--- src/rtl/pheap_level_n.sv ---
// -----------------------------------------------------------------------------
// pheap_level_n
//
// Per-level controller for the pipelined heap, used at level 2 and below.
// Each node has K = 2^ARITY_LOG2 children. The controller reads its node from
// this level's memory (rTop) and the node's whole child row from the next
// level's memory (rBot). It then rewrites the node and forwards at most one
// operation to the level below.
//
// Entry layout: {active, capacity[CW], key[KW], value[VW]}
//
// Ports
//   clk, rst      clock, synchronous active-high reset
//   start, op     request (00 NOP, 01 ENQ, 10 DEQ, 11 REPLACE), taken when ready
//   startPos      node index at this level
//   in_kv         key/value carried in with the request
//   rTop          this level's entry, valid the cycle after raddrTop
//   rBot          K child entries from the next level, child i at [i*EW +: EW]
//   next_ready    level below accepts the forwarded operation
//   ready         idle, start accepted
//   active        start pending or controller busy
//   done          00 DONE, 01 WAIT, 10 NEXT_LEVEL
//   raddrTop      top read address
//   wraddrTop     top write address
//   raddrBot      base of the child row, {pos, 0}
//   wenTop, wData top write enable / data
//   out_kv        displaced or dequeued item
//   out_op        operation forwarded downstream
//   endPos        child index the forwarded operation targets
//   ovf, udf      one-cycle overflow / underflow pulses
// -----------------------------------------------------------------------------
module pheap_level_n #(
    parameter int LEVEL      = 2,
    parameter int ARITY_LOG2 = 1,
    parameter int KW         = 16,
    parameter int VW         = 16,
    parameter int CW         = 8,
    parameter int MIN_HEAP   = 0,
    localparam int K  = 1 << ARITY_LOG2,
    localparam int PW = (LEVEL - 1) * ARITY_LOG2,
    localparam int EW = 1 + CW + KW + VW
) (
    input  logic                   clk,
    input  logic                   rst,
    input  logic                   start,
    input  logic [1:0]             op,
    input  logic [PW-1:0]          startPos,
    input  logic [KW+VW-1:0]       in_kv,
    input  logic [EW-1:0]          rTop,
    input  logic [K*EW-1:0]        rBot,
    input  logic                   next_ready,
    output logic                   ready,
    output logic                   active,
    output logic [1:0]             done,
    output logic [PW-1:0]          raddrTop,
    output logic [PW-1:0]          wraddrTop,
    output logic [PW+ARITY_LOG2-1:0] raddrBot,
    output logic                   wenTop,
    output logic [EW-1:0]          wData,
    output logic [KW+VW-1:0]       out_kv,
    output logic [1:0]             out_op,
    output logic [PW+ARITY_LOG2-1:0] endPos,
    output logic                   ovf,
    output logic                   udf
);

    localparam logic [1:0] OP_NOP = 2'b00;
    localparam logic [1:0] OP_ENQ = 2'b01;
    localparam logic [1:0] OP_DEQ = 2'b10;
    localparam logic [1:0] OP_REP = 2'b11;

    localparam logic [1:0] DONE_DONE = 2'b00;
    localparam logic [1:0] DONE_WAIT = 2'b01;
    localparam logic [1:0] DONE_NEXT = 2'b10;

    localparam logic [CW-1:0] CAP_ZERO = '0;
    localparam logic [CW-1:0] CAP_ONE  = {{(CW-1){1'b0}}, 1'b1};
    localparam logic [CW-1:0] CAP_FULL = '1;

    typedef enum logic [1:0] {
        S_IDLE = 2'b00,
        S_EVAL = 2'b01,
        S_SEND = 2'b10
    } state_t;

    state_t state_reg, state_next;

    logic [PW-1:0]             pos_reg;
    logic [KW+VW-1:0]          kv_reg;
    logic [1:0]                op_reg;
    logic [KW+VW-1:0]          out_kv_reg, out_kv_next;
    logic [1:0]                out_op_reg, out_op_next;
    logic [PW+ARITY_LOG2-1:0]  end_pos_reg, end_pos_next;

    // A request is taken only from IDLE and never while reset is applied.
    logic accept;
    assign accept = (state_reg == S_IDLE) && start && (op != OP_NOP) && !rst;

    // "better" is strict: equal keys never win, so ties keep the incumbent.
    function automatic logic better(input logic [KW-1:0] a, input logic [KW-1:0] b);
        if (MIN_HEAP != 0)
            return a < b;
        else
            return a > b;
    endfunction

    // ------------------------------------------------------------------
    // Field decode of the top entry and of each child entry
    // ------------------------------------------------------------------
    logic              top_act;
    logic [CW-1:0]     top_cap;
    logic [KW-1:0]     top_key;
    logic [KW+VW-1:0]  top_kv;
    logic [KW-1:0]     kv_key;
    logic [CW-1:0]     cap_inc, cap_dec;

    assign top_act = rTop[EW-1];
    assign top_cap = rTop[KW+VW +: CW];
    assign top_key = rTop[VW +: KW];
    assign top_kv  = rTop[KW+VW-1:0];
    assign kv_key  = kv_reg[VW +: KW];

    // Capacity arithmetic saturates in both directions.
    assign cap_inc = (top_cap == CAP_FULL) ? CAP_FULL : top_cap + CAP_ONE;
    assign cap_dec = (top_cap == CAP_ZERO) ? CAP_ZERO : top_cap - CAP_ONE;

    logic [K-1:0]      child_act;
    logic [CW-1:0]     child_cap [K];
    logic [KW-1:0]     child_key [K];
    logic [KW+VW-1:0]  child_kv  [K];

    generate
        for (genvar gi = 0; gi < K; gi++) begin : g_child
            assign child_act[gi] = rBot[gi*EW + EW - 1];
            assign child_cap[gi] = rBot[gi*EW + KW + VW +: CW];
            assign child_key[gi] = rBot[gi*EW + VW +: KW];
            assign child_kv[gi]  = rBot[gi*EW +: KW+VW];
        end
    endgenerate

    // ------------------------------------------------------------------
    // Child selection: largest capacity (for ENQ) and best active key
    // (for DEQ/REPLACE). Strict comparisons make the lowest index win ties.
    // ------------------------------------------------------------------
    logic [ARITY_LOG2-1:0] cap_idx;
    logic [CW-1:0]         cap_max;
    logic [ARITY_LOG2-1:0] best_idx;
    logic                  best_found;
    logic [KW-1:0]         best_key;
    logic [KW+VW-1:0]      best_kv;

    always_comb begin
        cap_idx    = '0;
        cap_max    = child_cap[0];
        best_idx   = '0;
        best_found = 1'b0;
        best_key   = '0;
        best_kv    = '0;
        for (int i = 1; i < K; i++) begin
            if (child_cap[i] > cap_max) begin
                cap_max = child_cap[i];
                cap_idx = i[ARITY_LOG2-1:0];
            end
        end
        for (int i = 0; i < K; i++) begin
            if (child_act[i] && (!best_found || better(child_key[i], best_key))) begin
                best_found = 1'b1;
                best_idx   = i[ARITY_LOG2-1:0];
                best_key   = child_key[i];
                best_kv    = child_kv[i];
            end
        end
    end

    // ------------------------------------------------------------------
    // EVAL decision: what to write back, what to report, what to forward
    // ------------------------------------------------------------------
    logic             wen_eval;
    logic [EW-1:0]    wdata_eval;
    logic             ovf_eval, udf_eval, fwd_eval;

    always_comb begin
        wen_eval     = 1'b0;
        wdata_eval   = '0;
        ovf_eval     = 1'b0;
        udf_eval     = 1'b0;
        fwd_eval     = 1'b0;
        out_kv_next  = '0;
        out_op_next  = OP_NOP;
        end_pos_next = '0;
        case (op_reg)
            OP_DEQ: begin
                if (!top_act) begin
                    udf_eval = 1'b1;
                end else begin
                    out_kv_next = top_kv;
                    wen_eval    = 1'b1;
                    if (best_found) begin
                        // Pull the best child up; the hole moves down a level.
                        wdata_eval   = {1'b1, cap_inc, best_kv};
                        fwd_eval     = 1'b1;
                        out_op_next  = OP_DEQ;
                        end_pos_next = {pos_reg, best_idx};
                    end else begin
                        wdata_eval = {1'b0, cap_inc, {(KW+VW){1'b0}}};
                    end
                end
            end
            OP_ENQ, OP_REP: begin
                if (!top_act) begin
                    // Empty node: both ENQ and REPLACE simply fill it.
                    wen_eval   = 1'b1;
                    wdata_eval = {1'b1, cap_dec, kv_reg};
                end else if (op_reg == OP_ENQ) begin
                    if (top_cap == CAP_ZERO) begin
                        ovf_eval    = 1'b1;
                        out_kv_next = kv_reg;
                    end else begin
                        wen_eval     = 1'b1;
                        fwd_eval     = 1'b1;
                        out_op_next  = OP_ENQ;
                        end_pos_next = {pos_reg, cap_idx};
                        if (better(kv_key, top_key)) begin
                            wdata_eval  = {1'b1, cap_dec, kv_reg};
                            out_kv_next = top_kv;
                        end else begin
                            wdata_eval  = {1'b1, cap_dec, top_kv};
                            out_kv_next = kv_reg;
                        end
                    end
                end else begin
                    // REPLACE on an occupied node: out_kv reports the item
                    // leaving this node; capacity is unchanged.
                    out_kv_next = top_kv;
                    wen_eval    = 1'b1;
                    if (best_found && better(best_key, kv_key)) begin
                        wdata_eval   = {1'b1, top_cap, best_kv};
                        fwd_eval     = 1'b1;
                        out_op_next  = OP_REP;
                        end_pos_next = {pos_reg, best_idx};
                    end else begin
                        wdata_eval = {1'b1, top_cap, kv_reg};
                    end
                end
            end
            default: ;
        endcase
    end

    // ------------------------------------------------------------------
    // FSM: state register
    // ------------------------------------------------------------------
    always_ff @(posedge clk) begin
        if (rst) begin
            state_reg   <= S_IDLE;
            pos_reg     <= '0;
            kv_reg      <= '0;
            op_reg      <= OP_NOP;
            out_kv_reg  <= '0;
            out_op_reg  <= OP_NOP;
            end_pos_reg <= '0;
        end else begin
            state_reg <= state_next;
            if (accept) begin
                pos_reg <= startPos;
                kv_reg  <= in_kv;
                op_reg  <= op;
            end
            if (state_reg == S_EVAL) begin
                out_kv_reg  <= out_kv_next;
                out_op_reg  <= out_op_next;
                end_pos_reg <= end_pos_next;
            end
        end
    end

    // ------------------------------------------------------------------
    // FSM: next-state logic
    // ------------------------------------------------------------------
    always_comb begin
        state_next = state_reg;
        case (state_reg)
            S_IDLE: if (accept) state_next = S_EVAL;
            S_EVAL: state_next = fwd_eval ? S_SEND : S_IDLE;
            S_SEND: if (next_ready) state_next = S_IDLE;
            default: state_next = S_IDLE;
        endcase
    end

    // ------------------------------------------------------------------
    // FSM: outputs
    // ------------------------------------------------------------------
    always_comb begin
        ready     = (state_reg == S_IDLE);
        active    = start || (state_reg != S_IDLE);
        raddrTop  = pos_reg;
        raddrBot  = {pos_reg, {ARITY_LOG2{1'b0}}};
        wraddrTop = pos_reg;
        wenTop    = 1'b0;
        wData     = '0;
        ovf       = 1'b0;
        udf       = 1'b0;
        done      = DONE_DONE;
        case (state_reg)
            S_IDLE: begin
                raddrTop = startPos;
                raddrBot = {startPos, {ARITY_LOG2{1'b0}}};
                done     = accept ? DONE_WAIT : DONE_DONE;
            end
            S_EVAL: begin
                wenTop = wen_eval && !rst;
                wData  = (wen_eval && !rst) ? wdata_eval : '0;
                ovf    = ovf_eval && !rst;
                udf    = udf_eval && !rst;
                done   = fwd_eval ? DONE_WAIT : DONE_DONE;
            end
            S_SEND: begin
                done = DONE_NEXT;
            end
            default: ;
        endcase
    end

    assign out_kv = out_kv_reg;
    assign out_op = out_op_reg;
    assign endPos = end_pos_reg;

endmodule

--- config.mk ---
export PLATFORM = ihp-sg13g2
export DESIGN_NAME = pheap_level_n
export DESIGN_NICKNAME = d
export VERILOG_FILES = /design/src/rtl/pheap_level_n.sv
export SDC_FILE = /design/constraint.sdc
export NUM_CORES = 1
export LEC_CHECK = 0
export BUFFER_PORTS_ARGS = -buffer_cell sg13g2_buf_2
export CORE_UTILIZATION = 50
export CTS_CLUSTER_SIZE = 7
export DETAILED_ROUTE_END_ITERATION = 12
export PLACE_DENSITY = 0.76
export REMOVE_ABC_BUFFERS = 1
export SETUP_SLACK_MARGIN = 0.2
export SLEW_MARGIN = 20
export SYNTH_ARGS = -nofsm -noshare
export SYNTH_HDL_FRONTEND = slang
export SYNTH_SLANG_ARGS = --single-unit
--- constraint.sdc ---
create_clock -name clk -period 6.1 [get_ports clk]
set_input_delay 0.305 -clock clk [delete_from_list [all_inputs] [get_ports clk]]
set_output_delay 0.305 -clock clk [all_outputs]
set_load 0.02 [all_outputs]
==> results of run 1 <==
final cells by class:
cell class	count	area share, %
Multi-Input combinational cell	886	52.1
Sequential cell	73	21.0
Timing Repair Buffer	359	17.9
Clock buffer	17	4.40
Tie cell	74	3.15
Inverter	37	1.19
Clock inverter	7	0.224
kinds of logic (layout without fill, tap and decap cells):
kind of cell | count (synthesis) | count (layout) | share of synthesized area (%)
AOI/OAI and AO/OA | 340 | 340 | 28.3
xor gates and xnor gates | 24 | 24 | 2.55
buffers and inverters | 160 | 420 | 8.87
DFF | 73 | 73 | 26.1
muxes | 19 | 19 | 2.52
other | 2 | 74 | 0.106
and+or+nand+nor | 503 | 503 | 31.5
tightest hold or removal path, stage by stage:
cell	delay, ns
buf_2	0.06
nand2_1	0.03
o21ai_1	0.04
placed cells by master (no fill, tap or decap), drive strengths merged, types with 2 or more instances in the layout:
cell type,instances
xnor2,16
or4,2
xor2,8
nand4,14
a21oi,54
nand3,19
nand2,130
and2,16
nand2b,110
or2,13
a22oi,15
buf,376
and4,6
a221oi,118
a21o,33
nor4,10
dfrbpq,73
and3,6
tiehi,73
nor2b,35
nand3b,4
mux2,19
o21ai,120
nor2,79
nor3,58
inv,44
worst max path at each step:
stage / start / endpoint / slack (ns) / depth (start not counted)
global route: rBot[40] / wData[16] / 1.43 / 19
CTS: rBot[40] / wData[16] / 1.80 / 19
detailed placement: rBot[40] / wData[16] / 1.82 / 19
global placement: rBot[40] / wData[16] / 1.94 / 19
floorplan: rBot[72] / wData[16] / 1.10 / 13
finish: rBot[40] / wData[16] / 1.71 / 19
metrics by stage:
step           hold slack (ns)  power [mW]  utilization, %
2_1_floorplan            0.299       0.897               -
3_3_place_gp             0.285        1.03            60.6
3_5_place_dp             0.288        1.04            60.6
4_1_cts                  0.145        1.61            63.5
5_1_grt                  0.128        1.67            63.5
6_report                 0.166        1.61            63.5
per-layer routing:
metal | vias up | part of all wire, %
Metal1 | 4638 | -
Metal2 | 4131 | 48
Metal3 | 366 | 46
Metal4 | 7 | 5.7
Metal5 | - | 0.10
power groups by stage:
stage,Sequential [mW],Clock [mW],Combinational (mW)
floorplan,0.717,0,0.180
global placement,0.709,0,0.322
detailed placement,0.710,0,0.327
CTS,0.705,0.576,0.329
global route,0.707,0.595,0.370
finish,0.705,0.567,0.334
==> qor.txt, run 1 <==
clock power share = 35.3%
power per cell area = 94.2 mW/mm^2
Syn Std Cell Area = 0.0137 sq mm
clock root cell = buf_8
input/output buffers = 248
R2R Path Start = kv_reg[24]$_SDFFE_PP0P_
worst r2r path cells = 16
Final Wtd Congestion = 0.567
clk sinks = 73
Most common cell on crit path = a221oi_1
Post-CTS Setup Bufs = 0
Final Hold Vio Count = 0
Seq cells post-synth = 73
CTS hold repair buffers = 0
routed vias = 9142
largest net degree at the start of global routing = 17
# setup viols final = 0
Core Area = 0.0268 sq mm
routed length per instance = 27.7 um
CP Capture Type = output port
CTS tree = done
gr busiest metal = Metal2
Metal4 WL = 2.31 mm
max-fanout violation count = 1
Seq/Total Area, Yosys = 26.1%
Detail Placement HPWL = 33.7 mm
Metal4 Use GR = 0.632%
Final nets = 1610
fmax = 0.228 GHz
routed length on Metal3 = 18.6 mm
YS warnings = 1
peak supply drop = 1600 uV
slowest CP cell = a221oi_1
CP arrival = 4.09 ns
total track usage = 13.1%
WP data required = 5.79 ns
WS Path Type = in2out
leading area contributor after synthesis = dfrbpq_1
Synth Flop Type = dfrbpq_1
GR Layer Usage Metal3 = 21.5%
Worst-Margin Slew = 0.683 ns
final setup margin = 1.71 ns
hold_sp = in_kv[25]
clock-pin slew on the worst setup and hold paths = 0.03 ns
Slew HR = 72.8%
width of the die = 200 um
Die H = 200 um
Synth cell types = 33
Antenna diodes = 0
outcome = finished, violations left
first-pass GRT wire length = 61.3 mm
Hold EP = kv_reg[25]$_SDFFE_PP0P_
CTS resizes = 0
MaxCap Viol Count = 0
Pre-antenna DRT Iters = 5
total global routing overflow = 0
Sw Pwr = 0.391 mW
DRT iter0 DRCs = 779
Total Routed Length = 40.3 mm
drc violations = 0
failing checks = fanout limit
DR vias/cell = 6.29
Slew Viols, Final = 0
worst skew pair latency = 0.30 ns
family with the most delay on the worst path = compound AO/OA/AOI/OAI gates
cts bufs inserted = 17
Non-Filler Instances = 1453
H-Tree Level Count = 4
final worst path period need = 4.39 ns
Reg power frac = 43.9%
I/O Pins = 250
starting density of the core = 51.0%
Final Cycle Share = 72.0%
max incr delay on CP = 0.61 ns
Place WS = 1.82 ns
antenna viol nets, final = 0
number of cell rows = 43
hold-critical path depth = 3
area growth from synthesis to layout = 24.5%
multi-input combinational cell area = 0.00888 sq mm
Setup TNS = 0 ns
GR Util Metal2 = 31.4%
critical path cell sequence = buf_2 -> inv_2 -> buf_1 -> a221oi_1 -> and4_1 -> and4_1 -> nand3_1 -> a221oi_1 -> buf_1 -> nor3_1 -> or4_1 -> a221oi_1 -> a21o_1 -> a22oi_1 -> a221oi_1 -> buf_1 -> a221oi_1 -> a221oi_1 -> buf_2
switching power share of the total = 24.3%
Metal2 Wirelength = 19.4 mm
initial antenna violation count = 0
Synth top cells by count = nand2_1 (130), o21ai_1 (120), a221oi_1 (118), nand2b_1 (110), buf_1 (103)
dominant cells by area after synthesis = dfrbpq_1 (26%), a221oi_1 (13%), o21ai_1 (8.0%), nand2b_1 (7.3%), nand2_1 (6.9%)
Layout Skew = 0.0101 ns
syn_area_per_cell = 12.2 sq um
DP Area = 0.0163 sq mm
CP startpoint kind = primary input
most common cell in the netlist = nand2_1
Comb pwr share = 20.8%
share of cells above drive strength 1 = 18.4%
# fillers = 1530
Yosys top cell area share = 26.1%
Buffers & Inverters on Critical Path = 6
reg-to-reg endpoint = out_kv[18]$_SDFFE_PP0P_
Cells after Synth = 1121
RSZ-0062 raised after global routing = false
Int Pwr = 1.21 mW
cell area after layout = 0.0170 sq mm
Inst Count DP = 1429
Crit Path Max Fanout = 8
vias in the first global route = 9119
Worst Hold Class = in2reg
Die Area = 0.0402 sq mm
R2R setup slack = 3.13 ns
Tap Cells = 0
leakage power = 691 nW
deepest clock path buffer count = 2
Reg area = 0.00358 sq mm
Power figures use the tool's default switching activity.
==> inputs of run 2 (changes only) <==
--- a/config.mk
+++ b/config.mk
@@ -9,7 +9,7 @@
 export CORE_UTILIZATION = 50
 export CTS_CLUSTER_SIZE = 7
 export DETAILED_ROUTE_END_ITERATION = 12
-export PLACE_DENSITY = 0.76
+export PLACE_DENSITY = 0.79
 export REMOVE_ABC_BUFFERS = 1
 export SETUP_SLACK_MARGIN = 0.2
 export SLEW_MARGIN = 20
==> constraint.sdc (replaced) <==
create_clock -name clk -period 3.7 [get_ports clk]
set_input_delay 0.185 -clock clk [delete_from_list [all_inputs] [get_ports clk]]
set_output_delay 0.185 -clock clk [all_outputs]
set_load 0.02 [all_outputs]
==> run 2 against run 1 <==
Power rose by 66%; the flow still finishes with violations (fanout limit); sequential share of layout area fell by 0.28 points; register-to-register slack got worse by 2.2 ns.
==> qor.txt, run 2 (synthesized netlist as in run 1, its figures left out) <==
outcome = finished, violations left
failing checks = fanout limit
Final nets = 1630
# setup viols final = 0
worst r2r path cells = 16
CP startpoint kind = primary input
reg-to-reg endpoint = out_kv[19]$_SDFFE_PP0P_
routed vias = 9493
DRT iter0 DRCs = 824
Crit Path Max Fanout = 8
Die Area = 0.0402 sq mm
routed length per instance = 28.0 um
CTS hold repair buffers = 0
drc violations = 0
CP arrival = 3.16 ns
worst skew pair latency = 0.30 ns
total track usage = 13.4%
WP data required = 3.51 ns
Non-Filler Instances = 1473
Core Area = 0.0268 sq mm
CTS tree = done
Reg area = 0.00358 sq mm
Pre-antenna DRT Iters = 5
leading cell type in the layout, fill and taps excluded = buf_2
fmax = 0.299 GHz
starting density of the core = 51.0%
Total Routed Length = 41.2 mm
width of the die = 200 um
RSZ-0062 raised after global routing = false
largest net degree at the start of global routing = 17
total global routing overflow = 0
max-fanout violation count = 1
number of cell rows = 43
Final Cycle Share = 90.4%
Layout Skew = 0.0109 ns
Tap Cells = 0
deepest clock path buffer count = 2
H-Tree Level Count = 4
Worst-Margin Slew = 0.467 ns
antenna viol nets, final = 0
R2R Path Start = kv_reg[28]$_SDFFE_PP0P_
commonest cells after routing, fill and taps aside = buf_2 (256), nand2_1 (130), o21ai_1 (120), a221oi_1 (118), buf_1 (116)
Detail Placement HPWL = 34.3 mm
final worst path period need = 3.35 ns
Crit. Startpoint = rBot[71]
Slew HR = 81.4%
Setup TNS = 0 ns
R2R setup slack = 0.96 ns
Die H = 200 um
DP Area = 0.0163 sq mm
CP Capture Type = output port
cts bufs inserted = 17
share of cells above drive strength 1 = 19.3%
Worst Hold Class = in2reg
WS Path Type = in2out
power per cell area = 155 mW/mm^2
crit path to = wData[21]
first-pass GRT wire length = 62.1 mm
Slew Viols, Final = 0
I/O Pins = 250
clock-pin slew on the worst setup and hold paths = 0.03 ns
cell area after layout = 0.0173 sq mm
MaxCap Viol Count = 0
vias in the first global route = 9198
Final Wtd Congestion = 0.572
leakage power = 681 nW
Antenna diodes = 0
hold_sp = in_kv[18]
DR vias/cell = 6.44
# fillers = 1515
multi-input combinational cell area = 0.00889 sq mm
input/output buffers = 248
area growth from synthesis to layout = 26.2%
Final Hold Vio Count = 0
clock root cell = buf_8
clk sinks = 73
Inst Count DP = 1436
initial antenna violation count = 0
peak supply drop = 3550 uV
[run 2: stage by stage]
| step | setup slack [ns] | power (mW) | hold WS (ns) | util [%] |
|---|---|---|---|---|
| 6_report | 0.355 | 2.67 | 0.0507 | 64.4 |
| 5_1_grt | 0.173 | 2.78 | 0.0217 | 64.4 |
| 4_1_cts | 0.179 | 2.66 | 0.0289 | 63.8 |
| 3_5_place_dp | 0.0596 | 1.72 | 0.297 | 60.8 |
| 3_3_place_gp | 0.249 | 1.70 | 0.293 | 60.8 |
| 2_1_floorplan | -1.06 | 1.48 | 0.238 | - |
[run 2: final cells by class]
class                           instances  share of cell area, %
Multi-Input combinational cell        886                   51.5
Sequential cell                        73                   20.7
Timing Repair Buffer                  379                   19.0
Clock buffer                           17                   4.34
Tie cell                               74                   3.11
Inverter                               37                   1.20
Clock inverter                          7                  0.221
[run 2: timing repair]
item | 4_1_cts | 5_1_grt
endpoints found under the setup margin | 17 | 31
resized for setup | 3 | 16
setup buffers | 1 | 12
pin swaps | 1 | 15
[run 2: worst max-delay path, cell delays in order]
cell,delay [ns]
buf_2,0.10
or2_1,0.12
a221oi_1,0.16
and4_1,0.23
and4_1,0.21
a21oi_1,0.09
o21ai_1,0.09
buf_2,0.14
buf_8,0.08
buf_4,0.11
a221oi_1,0.10
or4_1,0.25
a221oi_1,0.13
a21o_1,0.12
a22oi_1,0.14
buf_1,0.13
a21oi_2,0.10
o21ai_1,0.12
buf_4,0.13
buf_4,0.09
a221oi_1,0.18
buf_2,0.15
[run 2: metal layers]
metal	part of all wire, %	vias up	wire length [um]	global-route usage (%)
Metal5	0.25	-	105	0
Metal4	6.5	15	2690	0.444
Metal3	45	438	18500	21.7
Metal2	48	4348	19900	32.4
Metal1	-	4692	-	-
[run 2: how the worst min path moves through the flow]
stage,to,slack (ns),depth (start not counted)
floorplan,out_kv[31]$_SDFFE_PP0P_,0.24,1
global placement,out_kv[0]$_SDFFE_PP0P_,0.29,2
detailed placement,out_kv[15]$_SDFFE_PP0P_,0.30,2
CTS,kv_reg[18]$_SDFFE_PP0P_,0.03,3
global route,kv_reg[11]$_SDFFE_PP0P_,0.02,3
finish,kv_reg[18]$_SDFFE_PP0P_,0.05,3
[run 2: report_power, final]
part | internal, mW | switching (mW) | total [mW]
sequential | 1.13 | 0.0320 | 1.16
clock | 0.652 | 0.277 | 0.930
combinational | 0.239 | 0.341 | 0.580
total | 2.02 | 0.651 | 2.67
==> inputs of run 3 (changes only) <==
--- a/config.mk
+++ b/config.mk
@@ -9,7 +9,8 @@
 export CORE_UTILIZATION = 50
 export CTS_CLUSTER_SIZE = 7
 export DETAILED_ROUTE_END_ITERATION = 12
-export PLACE_DENSITY = 0.79
+export PLACE_DENSITY = 0.76
+export RECOVER_POWER = 50
 export REMOVE_ABC_BUFFERS = 1
 export SETUP_SLACK_MARGIN = 0.2
 export SLEW_MARGIN = 20
==> constraint.sdc (replaced) <==
create_clock -name clk -period 3.6 [get_ports clk]
set_input_delay 0.18 -clock clk [delete_from_list [all_inputs] [get_ports clk]]
set_output_delay 0.18 -clock clk [all_outputs]
set_load 0.02 [all_outputs]
==> run 3 against run 2 <==
Critical endpoint is now wData[19]; largest cell class unchanged; the flow still finishes with violations (fanout limit); hold slack worse by 0.0087 ns; die area is the same; register-to-register slack improved by 0.02 ns; non-clock buffer count rose by 10; first-iteration DRC count decreased by 20%; critical path depth did not move.
==> qor.txt, run 3 (synthesized netlist as in run 1, its figures left out) <==
CTS tree = done
Metal4 WL = 2.65 mm
total global routing overflow = 0
Tap Cells = 0
routed vias = 9406
cts bufs inserted = 17
clock-pin slew on the worst setup and hold paths = 0.03 ns
Final nets = 1640
CP Capture Type = output port
Die Area = 0.0402 sq mm
starting density of the core = 51.0%
Detail Placement HPWL = 33.7 mm
routed length per instance = 27.4 um
Comb pwr share = 21.6%
Non-Filler Instances = 1483
WP data required = 3.42 ns
Layout Skew = 0.0121 ns
deepest clock path buffer count = 2
CP arrival = 3.12 ns
DR vias/cell = 6.34
clk sinks = 73
Worst-Margin Slew = 0.478 ns
outcome = finished, violations left
RSZ-0062 raised after global routing = false
failing checks = fanout limit
DRT iter0 DRCs = 661
slowest CP cell = and4_1
power per cell area = 159 mW/mm^2
antenna viol nets, final = 0
Reg area = 0.00358 sq mm
max incr delay on CP = 0.24 ns
CP startpoint kind = primary input
Final Cycle Share = 91.7%
R2R setup slack = 0.98 ns
commonest cells after routing, fill and taps aside = buf_2 (212), buf_1 (170), nand2_1 (130), o21ai_1 (120), a221oi_1 (118)
first-pass GRT wire length = 61.4 mm
Int Pwr = 2.08 mW
Pre-antenna DRT Iters = 5
CTS hold repair buffers = 0
Inst Count DP = 1442
area growth from synthesis to layout = 26.3%
routed length on Metal3 = 18.2 mm
# setup viols final = 0
Metal2 Wirelength = 19.7 mm
width of the die = 200 um
share of cells above drive strength 1 = 16.3%
Util after Layout = 64.4%
clock power share = 35.0%
WS Path Type = in2out
reg-to-reg endpoint = out_kv[12]$_SDFFE_PP0P_
MaxCap Viol Count = 0
number of cell rows = 43
family with the most delay on the worst path = compound AO/OA/AOI/OAI gates
Final Wtd Congestion = 0.564
Most common cell on crit path = buf_2
input/output buffers = 248
switching power share of the total = 24.5%
Worst Hold Class = in2reg
crit path to = wData[19]
total track usage = 13.1%
critical path cell sequence = buf_2 -> or2_1 -> a221oi_1 -> and4_1 -> and4_2 -> a21oi_2 -> o21ai_1 -> buf_2 -> buf_4 -> buf_2 -> mux2_1 -> or4_1 -> a221oi_1 -> a21o_1 -> a22oi_1 -> buf_1 -> a21oi_2 -> o21ai_1 -> buf_8 -> buf_1 -> a221oi_1 -> buf_2
final worst path period need = 3.30 ns
Slew Viols, Final = 0
Place WS = 0.105 ns
clock root cell = buf_8
leading cell type in the layout, fill and taps excluded = buf_2
R2R Path Start = kv_reg[28]$_SDFFE_PP0P_
Antenna diodes = 0
Slew HR = 80.9%
leakage power = 664 nW
worst r2r path cells = 15
I/O Pins = 250
Reg power frac = 43.4%
H-Tree Level Count = 4
final setup margin = 0.299 ns
multi-input combinational cell area = 0.00890 sq mm
Crit path depth = 22
drc violations = 0
initial antenna violation count = 0
Design Power = 2.75 mW
largest net degree at the start of global routing = 17
peak supply drop = 4240 uV
Core Area = 0.0268 sq mm
Buffers & Inverters on Critical Path = 8
fmax = 0.303 GHz
max-fanout violation count = 1
Die H = 200 um
Crit Path Max Fanout = 8
worst skew pair latency = 0.30 ns
vias in the first global route = 9109
Sw Pwr = 0.675 mW
Crit. Startpoint = rBot[71]
# fillers = 1590
Final Hold Vio Count = 0
Total Routed Length = 40.7 mm
-- run 3: changes by cell type in the layout (fill, tap and decap cells not counted) --
cell and change:
buf_8 +2, buf_1 +54, buf_2 -44, buf_4 -2
a21oi_1 -1, a21oi_2 +1, and4_1 -1, and4_2 +1
-- run 3: area by class of cell --
cell class	instances	area share, %
Inverter	37	1.20
Clock buffer	17	4.33
Sequential cell	73	20.7
Multi-Input combinational cell	886	51.5
Timing Repair Buffer	389	19.0
Tie cell	74	3.11
Clock inverter	7	0.220
-- run 3: worst min path at each step --
stage	endpoint	from	cells after the start	slack, ns
after floorplan	out_kv[31]$_SDFFE_PP0P_	rst	1	0.23
after global placement	out_kv[31]$_SDFFE_PP0P_	out_kv[31]$_SDFFE_PP0P_	2	0.28
after detailed placement	out_kv[31]$_SDFFE_PP0P_	out_kv[31]$_SDFFE_PP0P_	2	0.29
after CTS	kv_reg[8]$_SDFFE_PP0P_	in_kv[8]	3	0.02
after global routing	kv_reg[18]$_SDFFE_PP0P_	in_kv[18]	3	0.01
final	kv_reg[22]$_SDFFE_PP0P_	in_kv[22]	3	0.04
-- run 3: power groups by stage --
stage / combinational [mW] / sequential [mW] / clock [mW]
finish: 0.596 / 1.20 / 0.963
global route: 0.653 / 1.20 / 1.01
CTS: 0.575 / 1.20 / 0.976
detailed placement: 0.569 / 1.20 / 0
global placement: 0.559 / 1.20 / 0
floorplan: 0.304 / 1.21 / 0
-- run 3: tightest hold or removal path, delay by kind of cell --
family	cells	cell delay, ns
AO/OA/AOI/OAI	1	0.04
AND/OR/NAND/NOR	1	0.03
buffers and inverters	1	0.06
-- run 3: through the flow --
step                hold WS [ns]  area [sq um]  TNS (ns)
finish                    0.0421         17300         0
CTS                       0.0195         17200         0
detailed placement         0.292         16400         0
global placement           0.285         16400         0
global route              0.0117         17300         0
floorplan                  0.233         13200    -30.70
-- run 3: layer usage --
layer	vias to the layer above	share of wire [%]	track usage, %
Metal2	4228	48	32.6
Metal5	-	0.21	0
Metal4	16	6.5	0.377
Metal1	4711	-	-
Metal3	451	45	20.8
-- run 3: timing repair --
| item | in CTS | in global routing |
|---|---|---|
| endpoints found under the hold margin | 0 | 0 |
| gates resized for setup | 3 | 16 |
| pin swaps | 0 | 18 |
| setup buffers | 3 | 14 |
| endpoints found under the setup margin | 15 | 31 |
